File: config.mk
export PLATFORM = ihp-sg13g2
export DESIGN_NAME = game_director
export DESIGN_NICKNAME = d
export VERILOG_FILES = /design/src/rtl/game_director_pkg.sv /design/src/rtl/game_director_enemy_hit_detect.sv /design/src/rtl/game_director.sv
export SDC_FILE = /design/constraint.sdc
export NUM_CORES = 1
export LEC_CHECK = 0
export ABC_AREA = 1
export BUFFER_PORTS_ARGS = -buffer_cell sg13g2_buf_2
export CAP_MARGIN = 10
export CORE_MARGIN = 22
export CORE_UTILIZATION = 60
export CTS_CLUSTER_SIZE = 6
export DETAILED_ROUTE_END_ITERATION = 8
export HOLD_SLACK_MARGIN = 0.08
export PLACE_DENSITY = 0.82
export SLEW_MARGIN = 20
export SYNTH_ARGS = -nofsm -noshare
export SYNTH_HDL_FRONTEND = slang
export SYNTH_SLANG_ARGS = --single-unit
File: constraint.sdc
create_clock -name vga_pix_clk -period 5.5 [get_ports vga_pix_clk]
set_input_delay 0.275 -clock vga_pix_clk [delete_from_list [all_inputs] [get_ports vga_pix_clk]]
set_output_delay 0.275 -clock vga_pix_clk [all_outputs]
set_load 0.01 [all_outputs]
File: src/rtl/game_director_pkg.sv
// Shared types and default tuning values for the game-flow controller.
package game_director_pkg;

    // Top-level game modes seen by the renderers and movement blocks
    typedef enum logic [2:0] {
        LOADING     = 3'd0,
        READY       = 3'd1,
        PLAY        = 3'd2,
        FRIGHT      = 3'd3,
        DYING       = 3'd4,
        LEVEL_CLEAR = 3'd5,
        GAME_OVER   = 3'd6
    } game_mode_t;

    // Default geometry and scoring
    localparam int DEF_N_ENEMIES      = 4;
    localparam int DEF_POS_W          = 9;
    localparam int DEF_HIT_DIST       = 3;
    localparam int DEF_CANDY_COUNT    = 244;
    localparam int DEF_LIVES          = 3;
    localparam int DEF_SCORE_W        = 16;
    localparam int DEF_POWER_POINTS   = 5;
    localparam int DEF_GHOST_POINTS   = 20;
    localparam int DEF_LEVEL_W        = 4;

    // Default frame-counted durations
    localparam int DEF_LOADING_FRAMES = 60;
    localparam int DEF_FRIGHT_FRAMES  = 360;
    localparam int DEF_DEATH_FRAMES   = 90;
    localparam int DEF_CLEAR_FRAMES   = 120;

    function automatic int max_int(input int a, input int b);
        return (a > b) ? a : b;
    endfunction

endpackage

File: src/rtl/game_director_enemy_hit_detect.sv
// Combinational pacman-vs-enemy proximity test, one bit per enemy channel.
module game_director_enemy_hit_detect #(
    parameter int N_ENEMIES = 4,
    parameter int POS_W     = 9,
    parameter int HIT_DIST  = 3
) (
    input  logic [POS_W-1:0]           x_pac,
    input  logic [POS_W-1:0]           y_pac,
    input  logic [N_ENEMIES*POS_W-1:0] x_enemy,
    input  logic [N_ENEMIES*POS_W-1:0] y_enemy,
    output logic [N_ENEMIES-1:0]       hit
);

    localparam logic [POS_W-1:0] DIST = POS_W'(HIT_DIST);

    // Distance is taken by subtracting the smaller from the larger, so
    // coordinates near 0 and near the top of the range never alias.
    function automatic logic [POS_W-1:0] abs_diff(input logic [POS_W-1:0] a,
                                                  input logic [POS_W-1:0] b);
        return (a >= b) ? (a - b) : (b - a);
    endfunction

    // Per-channel box test on both axes
    always_comb begin
        hit = '0;
        for (int i = 0; i < N_ENEMIES; i++) begin
            hit[i] = (abs_diff(x_pac, x_enemy[i*POS_W +: POS_W]) <= DIST) &&
                     (abs_diff(y_pac, y_enemy[i*POS_W +: POS_W]) <= DIST);
        end
    end

endmodule

File: src/rtl/game_director.sv
// Game-flow controller: mode FSM, frame-counted timer, score, lives, level,
// frightened handling and enemy collision resolution.
module game_director
    import game_director_pkg::*;
#(
    parameter int N_ENEMIES      = DEF_N_ENEMIES,
    parameter int POS_W          = DEF_POS_W,
    parameter int HIT_DIST       = DEF_HIT_DIST,
    parameter int CANDY_COUNT    = DEF_CANDY_COUNT,
    parameter int LIVES          = DEF_LIVES,
    parameter int SCORE_W        = DEF_SCORE_W,
    parameter int POWER_POINTS   = DEF_POWER_POINTS,
    parameter int GHOST_POINTS   = DEF_GHOST_POINTS,
    parameter int LOADING_FRAMES = DEF_LOADING_FRAMES,
    parameter int FRIGHT_FRAMES  = DEF_FRIGHT_FRAMES,
    parameter int DEATH_FRAMES   = DEF_DEATH_FRAMES,
    parameter int CLEAR_FRAMES   = DEF_CLEAR_FRAMES,
    parameter int LEVEL_W        = DEF_LEVEL_W
) (
    input  logic                        vga_pix_clk,
    input  logic                        rst_n,
    input  logic                        frame_stb,
    input  logic                        any_btn,
    input  logic [POS_W-1:0]            x_pac,
    input  logic [POS_W-1:0]            y_pac,
    input  logic [N_ENEMIES*POS_W-1:0]  x_enemy,
    input  logic [N_ENEMIES*POS_W-1:0]  y_enemy,
    input  logic                        ate_candy_stb,
    input  logic                        ate_power_cookie_stb,
    output game_mode_t                  mode,
    output logic                        play_frame_stb,
    output logic                        frightened,
    output logic [N_ENEMIES-1:0]        enemy_respawn,
    output logic                        positions_reset,
    output logic                        map_reload,
    output logic [SCORE_W-1:0]          score,
    output logic [$clog2(LIVES+1)-1:0]  lives,
    output logic [LEVEL_W-1:0]          level
);

    localparam int LIVES_W   = $clog2(LIVES + 1);
    localparam int CAND_W    = $clog2(CANDY_COUNT + 1);
    localparam int TIMER_MAX = max_int(max_int(LOADING_FRAMES, FRIGHT_FRAMES),
                                       max_int(DEATH_FRAMES, CLEAR_FRAMES));
    localparam int TIMER_W   = $clog2(TIMER_MAX + 1);
    // Headroom so a full cycle's worth of points can be summed before clamping
    localparam int SUM_W     = SCORE_W + 16;

    localparam logic [TIMER_W-1:0] T_LOADING = TIMER_W'(LOADING_FRAMES);
    localparam logic [TIMER_W-1:0] T_FRIGHT  = TIMER_W'(FRIGHT_FRAMES);
    localparam logic [TIMER_W-1:0] T_DEATH   = TIMER_W'(DEATH_FRAMES);
    localparam logic [TIMER_W-1:0] T_CLEAR   = TIMER_W'(CLEAR_FRAMES);
    localparam logic [CAND_W-1:0]  C_FULL    = CAND_W'(CANDY_COUNT);

    game_mode_t             nxt_mode;
    logic [TIMER_W-1:0]     timer, nxt_timer;
    logic [CAND_W-1:0]      candies, nxt_candies;
    logic                   arm, nxt_arm;
    logic [N_ENEMIES-1:0]   eaten, nxt_eaten;
    logic [SCORE_W-1:0]     nxt_score;
    logic [LIVES_W-1:0]     nxt_lives;
    logic [LEVEL_W-1:0]     nxt_level;
    logic [N_ENEMIES-1:0]   nxt_respawn;
    logic                   nxt_pos_reset, nxt_map_reload;

    logic [N_ENEMIES-1:0]   hit, newly_eaten;
    logic                   in_play, cd_stb, pc_stb, expire, any_hit, start, clear_now;
    logic [CAND_W+1:0]      candies_raw;
    logic [CAND_W-1:0]      candies_sum;
    logic [SUM_W-1:0]       ghost_add, score_sum;

    // Clamp a wide score sum to the largest representable score
    function automatic logic [SCORE_W-1:0] sat_score(input logic [SUM_W-1:0] s);
        if (|s[SUM_W-1:SCORE_W]) return '1;
        return s[SCORE_W-1:0];
    endfunction

    // Clamp the candy count at the level-clearing total
    function automatic logic [CAND_W-1:0] sat_candies(input logic [CAND_W+1:0] c);
        if (c >= (CAND_W+2)'(CANDY_COUNT)) return C_FULL;
        return c[CAND_W-1:0];
    endfunction

    // Points for every enemy eaten this cycle, all of them scored
    function automatic logic [SUM_W-1:0] ghost_points(input logic [N_ENEMIES-1:0] v);
        logic [SUM_W-1:0] acc;
        acc = '0;
        for (int i = 0; i < N_ENEMIES; i++) begin
            if (v[i]) acc = acc + SUM_W'(GHOST_POINTS);
        end
        return acc;
    endfunction

    game_director_enemy_hit_detect #(
        .N_ENEMIES (N_ENEMIES),
        .POS_W     (POS_W),
        .HIT_DIST  (HIT_DIST)
    ) u_hit (
        .x_pac   (x_pac),
        .y_pac   (y_pac),
        .x_enemy (x_enemy),
        .y_enemy (y_enemy),
        .hit     (hit)
    );

    assign in_play     = (mode == PLAY) || (mode == FRIGHT);
    assign cd_stb      = in_play && ate_candy_stb;
    assign pc_stb      = in_play && ate_power_cookie_stb;
    assign expire      = frame_stb && (timer == TIMER_W'(1));
    assign any_hit     = |hit;
    assign start       = any_btn && arm;
    assign newly_eaten = hit & ~eaten;
    assign candies_raw = {2'b00, candies} + (CAND_W+2)'(cd_stb) + (CAND_W+2)'(pc_stb);
    assign candies_sum = sat_candies(candies_raw);
    // The increment made this cycle already counts towards clearing the level
    assign clear_now   = in_play && (candies_sum == C_FULL);
    assign ghost_add   = ((mode == FRIGHT) && !clear_now) ? ghost_points(newly_eaten) : '0;
    assign score_sum   = {{(SUM_W-SCORE_W){1'b0}}, score} + SUM_W'(cd_stb)
                       + (pc_stb ? SUM_W'(POWER_POINTS) : '0) + ghost_add;
    assign frightened  = (mode == FRIGHT);

    // Mode register
    always_ff @(posedge vga_pix_clk or negedge rst_n) begin
        if (!rst_n) mode <= LOADING;
        else        mode <= nxt_mode;
    end

    // Next mode; death outranks level clear, which outranks power cookies
    always_comb begin
        nxt_mode = mode;
        case (mode)
            LOADING:     if (expire) nxt_mode = READY;
            READY:       if (start) nxt_mode = PLAY;
            PLAY: begin
                if (any_hit)        nxt_mode = DYING;
                else if (clear_now) nxt_mode = LEVEL_CLEAR;
                else if (pc_stb)    nxt_mode = FRIGHT;
            end
            FRIGHT: begin
                if (clear_now)            nxt_mode = LEVEL_CLEAR;
                else if (!pc_stb && expire) nxt_mode = PLAY;
            end
            DYING:       if (expire) nxt_mode = (lives == LIVES_W'(1)) ? GAME_OVER : READY;
            LEVEL_CLEAR: if (expire) nxt_mode = READY;
            GAME_OVER:   if (start) nxt_mode = LOADING;
            default:     nxt_mode = LOADING;
        endcase
    end

    // Timer, counters, eaten mask, arm and one-cycle pulses for the next cycle
    always_comb begin
        nxt_timer      = timer;
        nxt_candies    = candies;
        nxt_score      = score;
        nxt_lives      = lives;
        nxt_level      = level;
        nxt_eaten      = eaten;
        nxt_arm        = arm;
        nxt_respawn    = '0;
        nxt_pos_reset  = 1'b0;
        nxt_map_reload = 1'b0;

        if (frame_stb && (timer != '0)) nxt_timer = timer - TIMER_W'(1);

        if (in_play) begin
            nxt_candies = candies_sum;
            nxt_score   = sat_score(score_sum);
        end

        case (mode)
            PLAY: begin
                if (any_hit)        nxt_timer = T_DEATH;
                else if (clear_now) nxt_timer = T_CLEAR;
                else if (pc_stb)    nxt_timer = T_FRIGHT;
            end
            FRIGHT: begin
                if (clear_now) begin
                    nxt_timer = T_CLEAR;
                    nxt_eaten = '0;
                end else begin
                    nxt_respawn = newly_eaten;
                    // Set on a new overlap, cleared once the overlap ends
                    nxt_eaten   = hit;
                    if (pc_stb)      nxt_timer = T_FRIGHT;
                    else if (expire) nxt_eaten = '0;
                end
            end
            DYING: begin
                if (expire) begin
                    nxt_lives = lives - LIVES_W'(1);
                    if (lives != LIVES_W'(1)) nxt_pos_reset = 1'b1;
                end
            end
            LEVEL_CLEAR: begin
                if (expire) begin
                    nxt_level      = level + LEVEL_W'(1);
                    nxt_candies    = '0;
                    nxt_map_reload = 1'b1;
                    nxt_pos_reset  = 1'b1;
                end
            end
            GAME_OVER: begin
                if (start) begin
                    nxt_timer      = T_LOADING;
                    nxt_score      = '0;
                    nxt_lives      = LIVES_W'(LIVES);
                    nxt_level      = '0;
                    nxt_candies    = '0;
                    nxt_map_reload = 1'b1;
                end
            end
            default: ;
        endcase

        // Any mode change disarms; a released button arms READY/GAME_OVER
        if (nxt_mode != mode) nxt_arm = 1'b0;
        else if (((mode == READY) || (mode == GAME_OVER)) && !any_btn) nxt_arm = 1'b1;
    end

    // Datapath and pulse registers
    always_ff @(posedge vga_pix_clk or negedge rst_n) begin
        if (!rst_n) begin
            timer           <= T_LOADING;
            candies         <= '0;
            score           <= '0;
            lives           <= LIVES_W'(LIVES);
            level           <= '0;
            eaten           <= '0;
            arm             <= 1'b0;
            enemy_respawn   <= '0;
            positions_reset <= 1'b0;
            map_reload      <= 1'b0;
            play_frame_stb  <= 1'b0;
        end else begin
            timer           <= nxt_timer;
            candies         <= nxt_candies;
            score           <= nxt_score;
            lives           <= nxt_lives;
            level           <= nxt_level;
            eaten           <= nxt_eaten;
            arm             <= nxt_arm;
            enemy_respawn   <= nxt_respawn;
            positions_reset <= nxt_pos_reset;
            map_reload      <= nxt_map_reload;
            play_frame_stb  <= frame_stb && in_play;
        end
    end

endmodule

==> flow_summary_export.csv, run 1 <==
group,metric,value,unit
timing,fin_crit_sh,0.796,
critical_path,critical_path_required,5540,ps
critical_path,critPathMaxStageDelay,250,ps
timing,grt_setup_unrepaired,"no",
critical_path,cp.arrival,4420,ps
critical_path,crit_type,"in -> reg",
critical_path,crit_family,"simple AND/OR/NAND/NOR gates",
clocking,clkTransAtPathRegs,30,ps
synth,syn-mean-instance-area,10.0,um^2
final_layout,final_util,0.664,
clocking,cts_hold_buf,0,
critical_path,crit_slowest_cell,"nor4_2",
clocking,cts_buffers,9,
critical_path,cp-end-kind,"flop",
critical_path,critPathMaxFanout,8,
timing,finClkSkew,3.88,ps
route,postRouteAntennaNets,0,
timing,setup_violations,0,
final_layout,fillers,1473,
timing,min_period,4380,ps
route,drc_errors,0,
floorplanning,die-width,203,um
critical_path,crit_buf_inv,4,
clocking,cts.path.max_buffers,2,
floorplanning,die_h,203,um
final_layout,final-seq-area,2650,um^2
synth,synth_flop_cell,"dfrbpq_1",
final_layout,area_growth,7.49,%
synth,ys_warn_count,1,
place,portBuffers,128,
floorplanning,initial_core_util,0.618,
final_layout,antenna_cells,0,
grt,grt_usage,0.104,
synth,synth_area,15200,um^2
clocking,cts_resized,0,
clocking,clk_latency,170,ps
floorplanning,dieArea,41300,um^2
timing,drv_fanout,0,
synth,ys_ff_latch,54,
final_layout,multi_input_area,10500,um^2
final_layout,fin_nets,1754,
synth,synth_cells,1515,
critical_path,ff2ff_setup_slack,1440,ps
floorplanning,rows,41,
timing,worst_pin_slew,253,ps
floorplanning,pin_count,129,
flow_run,maxCapViolations,0,
timing,setup_tns,0,ps
clocking,cts_root_buf,"buf_8",
clocking,tritoncts,"done",
floorplanning,coreArea,24600,um^2
pwr,pwr_density_cell,106,nW/um^2
synth,ys_seq_area_frac,0.174,
place,place_ws,976,ps
hold_path,hp-class,"in -> reg",
critical_path,start_kind,"input pin",
place,dp_hpwl,28600,um
timing,slew_headroom,0.899,
timing,fmax,228,MHz
place,gp_congestion,0.553,
final_layout,drive_gt1_frac,0.191,
route,wl,33000,um
route,avgRoutedWirePerCell,19.9,um
status,status,"complete, no violations",
grt,overflow,0,
route,via_per_inst,5.66,
grt,grt_max_degree,9,
pwr,p_leak,575,nW
synth,synth.distinct_cells,35,
clocking,cts-htree-levels,3,
grt,grt_pass1_wl,53300,um
floorplanning,num_tap_cells,0,
timing,hold_violations,0,
grt,grt_pass1_vias,9468,
route,first_iter_violations,477,
clocking,clock_sinks,54,
route,num_vias,9381,
grt,antenna_found_initial,0,
synth,syn_nets,1611,
pwr,vdd_drop_max,3.01,mV
timing,slew_violations,0,
route,first_pass_iters,4,
timing,fin_ws,1120,ps
clocking,cts_setup_buffers,0,
critical_path,cp_common_cell,"nand2_2",
## Yosys cell counts (16+ instances only)
master | count | share of area
nand2_1 | 314 | 0.15
inv_1 | 258 | 0.092
nor2_1 | 204 | 0.097
a21oi_1 | 105 | 0.063
nand2_2 | 90 | 0.064
nand3_1 | 86 | 0.051
o21ai_1 | 83 | 0.050
dfrbpq_1 | 54 | 0.17
xnor2_1 | 54 | 0.052
nor2_2 | 35 | 0.025
nand2b_1 | 34 | 0.020
nor3_1 | 24 | 0.014
nor2b_1 | 23 | 0.014
xor2_1 | 17 | 0.016
a22oi_1 | 16 | 0.011
## metrics by stage
| step | power [mW] | hold WS, ps | instance area (um^2) | std cells |
|---|---|---|---|---|
| finish | 1.73 | 289 | 16400 | 1658 |
| global route | 1.85 | 303 | 16400 | 1658 |
| CTS | 1.73 | 283 | 16400 | 1658 |
| detailed placement | 1.51 | 289 | 16100 | 1647 |
| global placement | 1.49 | 281 | 16100 | 1647 |
| floorplan | 1.31 | 264 | 15200 | 1515 |
## kinds of logic (layout without fill, tap and decap cells)
logic type	after synthesis	in the layout	synth area share
buffers and inverters	301	444	0.135
and+or+nand+nor	854	854	0.471
AOI/OAI and AO/OA	235	235	0.152
xor gates and xnor gates	71	71	0.0678
DFF	54	54	0.174
## metal layers
layer,track usage,routed length [um]
Metal2,0.236,15800
Metal3,0.184,15900
Metal4,0.00213,1280
Metal5,0,3
## sequential cells by signal, indices dropped and copies added (netlist names)
name	cells
arm	1
candies	8
eaten	4
enemy_respawn	4
level	4
lives	2
map_reload	1
mode	3
play_frame_stb	1
positions_reset	1
score	16
timer	9
## worst paths after layout
kind / depth (start not counted) / startpoint / end
max in group asynchronous: 4 / rst_n / score[11]
worst max register to register: 36 / mode[1] / score[4]
min in group asynchronous: 1 / rst_n / arm
worst min register to register: 1 / eaten[3] / enemy_respawn[3]
worst max-delay path: 39 / x_pac[2] / score[4]
worst min-delay path: 3 / frame_stb / play_frame_stb
## power by group
| part | switching [mW] | internal [mW] | total [mW] |
|---|---|---|---|
| clock | 0.0936 | 0.122 | 0.216 |
| combinational | 0.444 | 0.308 | 0.753 |
| sequential | 0.0574 | 0.704 | 0.761 |
| total | 0.595 | 1.13 | 1.73 |
## layout make-up
class | instances | share of cell area
Sequential cell | 54 | 0.162
Clock inverter | 2 | 0.000666
Clock buffer | 9 | 0.0130
Inverter | 284 | 0.102
Multi-Input combinational cell | 1160 | 0.643
Timing Repair Buffer | 149 | 0.0803
## worst reg2reg max path: cells and delay by family (launching register included)
family	cells	stage delay, ps
DFF	1	210
buffers and inverters	7	640
and+or+nand+nor	23	2410
xor gates and xnor gates	2	260
AOI/OAI and AO/OA	4	430
## layout by cell type, fill, tap and decap left out, drive strengths merged
cell    instances
nand2         404
inv           286
nor2          239
buf           158
a21oi         116
nand3          86
o21ai          83
xnor2          54
dfrbpq         54
nand2b         45
nor3           28
nor2b          24
xor2           17
a22oi          16
and2           12
a21o           11
a221oi          9
nor4            5
nand3b          4
or2             4
nand4           3
No activity file was read; power rests on OpenSTA's default activity.
==> inputs of run 2 (changes only) <==
clock period = 4.1 ns   (was 5.5 ns; I/O delays follow)
==> flow_summary_export.csv, run 2 (synthesis gave the netlist of run 1 again) <==
group,metric,value,unit
flow_run,maxCapViolations,0,
critical_path,reg2reg_depth,36,
timing,min_period,3750,ps
grt,grt_pass1_vias,9251,
grt,grt_pass1_wl,53200,um
pwr,clkPwrFrac,0.124,
timing,slew_violations,0,
grt,antenna_found_initial,0,
final_layout,area_growth,8.69,%
clocking,cts.path.max_buffers,2,
final_layout,layout_common_cells,"nand2_1, inv_1, nor2_1, buf_2, a21oi_1",
route,avgRoutedWirePerCell,20.1,um
clocking,clkTransAtPathRegs,30,ps
final_layout,reg.largest.list,"score: 16 flops, timer: 9 flops, candies: 8 flops",
clocking,cts_root_buf,"buf_8",
route,postRouteAntennaNets,0,
floorplanning,initial_core_util,0.618,
timing,finClkSkew,3.73,ps
critical_path,critical_path_required,4150,ps
critical_path,r2r_end,"score[15]",
route,drc_errors,0,
route,wl,33800,um
floorplanning,die_h,203,um
place,portBuffers,128,
critical_path,crit_type,"in -> reg",
timing,drv_fanout,0,
pwr,p_leak,561,nW
critical_path,ff2ff_setup_slack,420,ps
timing,fmax,266,MHz
critical_path,critPathMaxFanout,7,
pwr,switchingPower,0.804,mW
grt,grt_usage,0.105,
critical_path,critPathMaxStageDelay,190,ps
critical_path,start_kind,"input pin",
timing,hold_violations,0,
timing,fin_crit_sh,0.916,
critical_path,cp.arrival,3800,ps
critical_path,crit_buf_inv,7,
hold_path,hp-class,"in -> async",
pwr,p_seq_frac,0.439,
floorplanning,dieArea,41300,um^2
place,dp_hpwl,29100,um
critical_path,cp_common_cell,"nand2_2",
pwr,vdd_drop_max,4.85,mV
grt,grt_max_degree,9,
timing,setup_violations,0,
pwr,power,2.33,mW
pwr,combPwrFrac,0.437,
final_layout,layout_commonest_cell,"nand2_1",
timing,worst_pin_slew,244,ps
clocking,tritoncts,"done",
floorplanning,coreArea,24600,um^2
clocking,clk_latency,170,ps
critical_path,crit_family,"simple AND/OR/NAND/NOR gates",
place,gp_congestion,0.561,
final_layout,regMostFlops,"score",
critical_path,timing.rr.start,"mode[1]",
final_layout,drive_gt1_frac,0.196,
route,first_iter_violations,516,
pwr,pwr_density_cell,141,nW/um^2
floorplanning,pin_count,129,
pwr,p_int,1.53,mW
final_layout,antenna_cells,0,
final_layout,final_util,0.672,
status,status,"complete, no violations",
grt,overflow,0,
clocking,cts-htree-levels,3,
route,via_per_inst,5.67,
clocking,clock_sinks,54,
floorplanning,num_tap_cells,0,
timing,slew_headroom,0.903,
final_layout,fin_nets,1773,
floorplanning,rows,41,
floorplanning,die-width,203,um
route,first_pass_iters,5,
route,num_vias,9512,
critical_path,cp-end-kind,"flop",
final_layout,largest_reg_flops,16,
critical_path,crit_slowest_cell,"nor4_2",
clocking,cts_buffers,9,
pwr,switching_share,0.345,
-- run 2: changes by cell type in the layout (fill, tap and decap cells not counted) --
cell     change
buf_1       +10
buf_2        +6
inv_1        -1
buf_4        +3
nor2_2       +2
nand2_2      +1
inv_2        +1
nor2_1       -2
nand2_1      -1
-- run 2: layer usage --
layer	up-vias	track usage	wire length (um)
Metal1	5057	-	-
Metal2	4203	0.240	16500
Metal3	252	0.182	16000
Metal4	0	0.00320	1350
Metal5	-	0	0
-- run 2: metrics by stage --
step | instances | setup TNS [ps] | hold WS (ps) | setup WS, ps | area (um^2)
2_1_floorplan | 1515 | 0 | 264 | 756 | 15200
3_3_place_gp | 1651 | 0 | 286 | 216 | 16200
3_5_place_dp | 1651 | 0 | 290 | 67.4 | 16200
4_1_cts | 1662 | 0 | 207 | 227 | 16400
5_1_grt | 1677 | -280 | 203 | -37.4 | 16500
6_report | 1677 | 0 | 218 | 345 | 16500
-- run 2: what timing repair did --
action	4_1_cts	5_1_grt
resized for setup	0	13
setup buffers	0	15
hold buffers	0	0
setup endpoints to repair	0	16
-- run 2: worst max path at each step --
stage	from	slack, ps	endpoint	cells past startpoint
5_1_grt	x_pac[4]	-40	score[15]	42
4_1_cts	x_pac[2]	230	score[11]	42
3_3_place_gp	x_pac[2]	220	score[6]	42
3_5_place_dp	x_pac[2]	70	score[11]	42
6_report	y_pac[1]	350	score[15]	44
2_1_floorplan	x_pac[2]	760	score[10]	40
-- run 2: power groups by stage --
| stage | Clock (mW) | Combinational (mW) | Sequential [mW] |
|---|---|---|---|
| 6_report | 0.289 | 1.02 | 1.02 |
| 3_5_place_dp | 0 | 0.997 | 1.03 |
| 5_1_grt | 0.312 | 1.14 | 1.04 |
| 2_1_floorplan | 0 | 0.729 | 1.03 |
| 4_1_cts | 0.294 | 1.00 | 1.02 |
| 3_3_place_gp | 0 | 0.977 | 1.03 |
-- run 2: layout make-up --
cell class                      instances  area [um^2]
Multi-Input combinational cell       1160        10500
Fill cell                            1477         8090
Sequential cell                        54         2650
Inverter                              284         1660
Timing Repair Buffer                  168         1480
Clock buffer                            9          212
Clock inverter                          2         10.9
-- run 2: worst register-to-register path, delay by kind of cell, from the launching register on --
kind,cells,stage delay (ps)
AOI/OAI and AO/OA,4,340
xor gates and xnor gates,2,270
buffers and inverters,7,550
and+or+nand+nor,23,2200
DFF,1,210
==> inputs of run 3 (changes only) <==
GPL_TIMING_DRIVEN = 0   (was unset)
SLEW_MARGIN = 15   (was 20)
SYNTH_HIERARCHICAL = 1   (was unset)
==> flow_summary_export.csv, run 3 <==
group,metric,value,unit
route,avgRoutedWirePerCell,19.7,um
critical_path,crit_type,"in -> reg",
clocking,cts_root_buf,"buf_8",
synth,synth_flop_cell,"dfrbpq_1",
route,first_pass_iters,5,
hold_path,min_path_cells,4,
pwr,pwr_density_cell,138,nW/um^2
final_layout,area_growth,14.0,%
synth,syn_nets,1597,
critical_path,cp-end-kind,"flop",
place,portBuffers,125,
pwr,vdd_drop_max,2.83,mV
route,route.metal4.wl,2200,um
synth,syn-mean-instance-area,9.96,um^2
critical_path,timing.rr.start,"mode[1]",
synth,synth_area_leader_cell,"dfrbpq_1",
floorplanning,dieArea,40700,um^2
pwr,clkPwrFrac,0.122,
critical_path,cp_common_cell,"nand2_2",
clocking,cts_buffers,9,
critical_path,critPathMaxFanout,8,
critical_path,critical_path_required,4140,ps
pwr,switching_share,0.344,
clocking,clk_latency,180,ps
pwr,p_int,1.54,mW
grt,grt_pass1_wl,52800,um
critical_path,reg2reg_depth,29,
pwr,combPwrFrac,0.454,
floorplanning,rows,41,
clocking,cts-htree-levels,3,
timing,worst_pin_slew,415,ps
floorplanning,num_tap_cells,0,
critical_path,crit_slowest_cell,"o21ai_1",
floorplanning,die-width,202,um
route,num_vias,9655,
synth,synth_top_cell_area_share,0.177,
synth,post-synth-top-count-cell,"nand2_1",
grt,overflow,0,
timing,fmax,256,MHz
pwr,power,2.35,mW
route,first_iter_violations,639,
route,via_per_inst,5.65,
floorplanning,initial_core_util,0.613,
timing,fin_crit_sh,0.952,
hold_path,hold_end,"arm",
route,metal2_length,17100,um
synth,ys_seq_area_frac,0.177,
clocking,tritoncts,"done",
synth,synth_cells,1501,
final_layout,final_util,0.698,
critical_path,critPathMaxStageDelay,170,ps
grt,grt_max_degree,9,
grt,antenna_found_initial,0,
flow_run,maxCapViolations,0,
timing,drv_fanout,0,
route,wl,33600,um
place,gp_congestion,0.557,
place,dp_hpwl,28000,um
route,dr_wl_metal3,14200,um
floorplanning,pin_count,129,
synth,ys_warn_count,4,
timing,slew_violations,0,
critical_path,ff2ff_setup_slack,930,ps
final_layout,layout_common_cells,"nand2_1, inv_1, nor2_1, buf_2, nand3_1",
synth,synth.distinct_cells,35,
status,status,"complete, no violations",
route,postRouteAntennaNets,0,
final_layout,layout_commonest_cell,"nand2_1",
timing,hold_violations,0,
critical_path,cp.arrival,3950,ps
synth,ys_ff_latch,54,
floorplanning,die_h,202,um
final_layout,fin_nets,1804,
hold_path,hold_path.startpoint,"any_btn",
clocking,clkTransAtPathRegs,30,ps
route,highest_layer,"Metal5",
synth,synthTopCellsByArea,"dfrbpq_1, nand2_1, nor2_1, inv_1, a21oi_1",
clocking,cts_hold_buf,0,
grt,grt_pass1_vias,8960,
clocking,cts.path.max_buffers,2,
pwr,switchingPower,0.808,mW
clocking,clock_sinks,54,
final_layout,reg.largest.list,"score: 16 flops, timer: 9 flops, candies: 8 flops",
timing,setup_violations,0,
synth,synth_area,15000,um^2
final_layout,drive_gt1_frac,0.217,
grt,grt_usage,0.106,
critical_path,start_kind,"input pin",
timing,finClkSkew,4.80,ps
synth,synth_common_cells,"nand2_1, inv_1, nor2_1, a21oi_1, nand3_1",
final_layout,largest_reg_flops,16,
pwr,p_leak,533,nW
timing,min_period,3900,ps
final_layout,regMostFlops,"score",
hold_path,hp-class,"in -> reg",
route,drc_errors,0,
final_layout,antenna_cells,0,
pwr,p_seq_frac,0.424,
critical_path,r2r_end,"score[10]",
floorplanning,coreArea,24400,um^2
timing,slew_headroom,0.835,
run 3: cell types whose count changed after synthesis, sizes merged, moves of 8 or more:
cell    delta
nand2     -26
nand2b     +8
nand3     +12
nor2      +23
nor3       -8
xor2       -9
run 3: per-layer routing:
layer	track usage	vias to the layer above
Metal3	0.161	352
Metal4	0.00494	5
Metal1	-	5113
Metal5	0	-
Metal2	0.270	4185
run 3: kinds of logic (layout without fill, tap and decap cells):
group / after synthesis / after routing / synth area share
buf+inv: 295 / 502 / 0.130
simple gates: 866 / 866 / 0.488
compound gates: 222 / 222 / 0.144
flops: 54 / 54 / 0.177
xor+xnor: 64 / 64 / 0.0621
run 3: worst max-delay path, delay by kind of cell:
kind / cells / cell delay, ps
and+or+nand+nor: 23 / 1920
buffers and inverters: 14 / 1010
AOI/OAI and AO/OA: 4 / 450
xor gates and xnor gates: 3 / 360
run 3: area by class of cell:
cell class              count  area, um^2
clock buffers               9         212
fillers                  1388        7360
multi-input cells        1152       10500
repair buffers            196        1750
flip-flops and latches     54        2650
clock inverters             2        10.9
inverters                 278        1660
plain buffers              17         285
run 3: what timing repair did:
action                                  in CTS  in global routing
setup buffers                                5                 46
gates resized for setup                      3                 51
endpoints found under the setup margin      15                 16
pin swaps                                    2                 34
run 3: power by group through the flow:
stage               Clock (mW)  Sequential [mW]  Combinational (mW)
floorplan                    0             1.00               0.734
global placement             0             1.00               0.989
detailed placement           0             1.00                1.02
CTS                      0.290            0.997                1.03
global route             0.310             1.01                1.19
finish                   0.285            0.996                1.07
run 3: per-stage QoR:
step                      instance area (um^2)  worst slack, ps  hold slack, ps  instances  setup TNS, ps
after floorplan                          15000              644             251       1501              0
after global placement                   16100            -47.0             259       1626           -404
after detailed placement                 16200             -532             261       1648          -6090
after CTS                                16500             10.5             250       1664              0
after global routing                     17000             -137             260       1708          -1400
final                                    17000              197             265       1708              0
run 3: worst max-delay path by stage:
stage,startpoint,to,slack (ps),depth (start not counted)
2_1_floorplan,y_pac[1],score[10],640,42
3_3_place_gp,y_pac[2],score[4],-50,43
3_5_place_dp,y_pac[2],score[4],-530,44
4_1_cts,y_pac[2],score[4],10,46
5_1_grt,y_pac[4],score[10],-140,45
6_report,y_pac[2],score[10],200,44
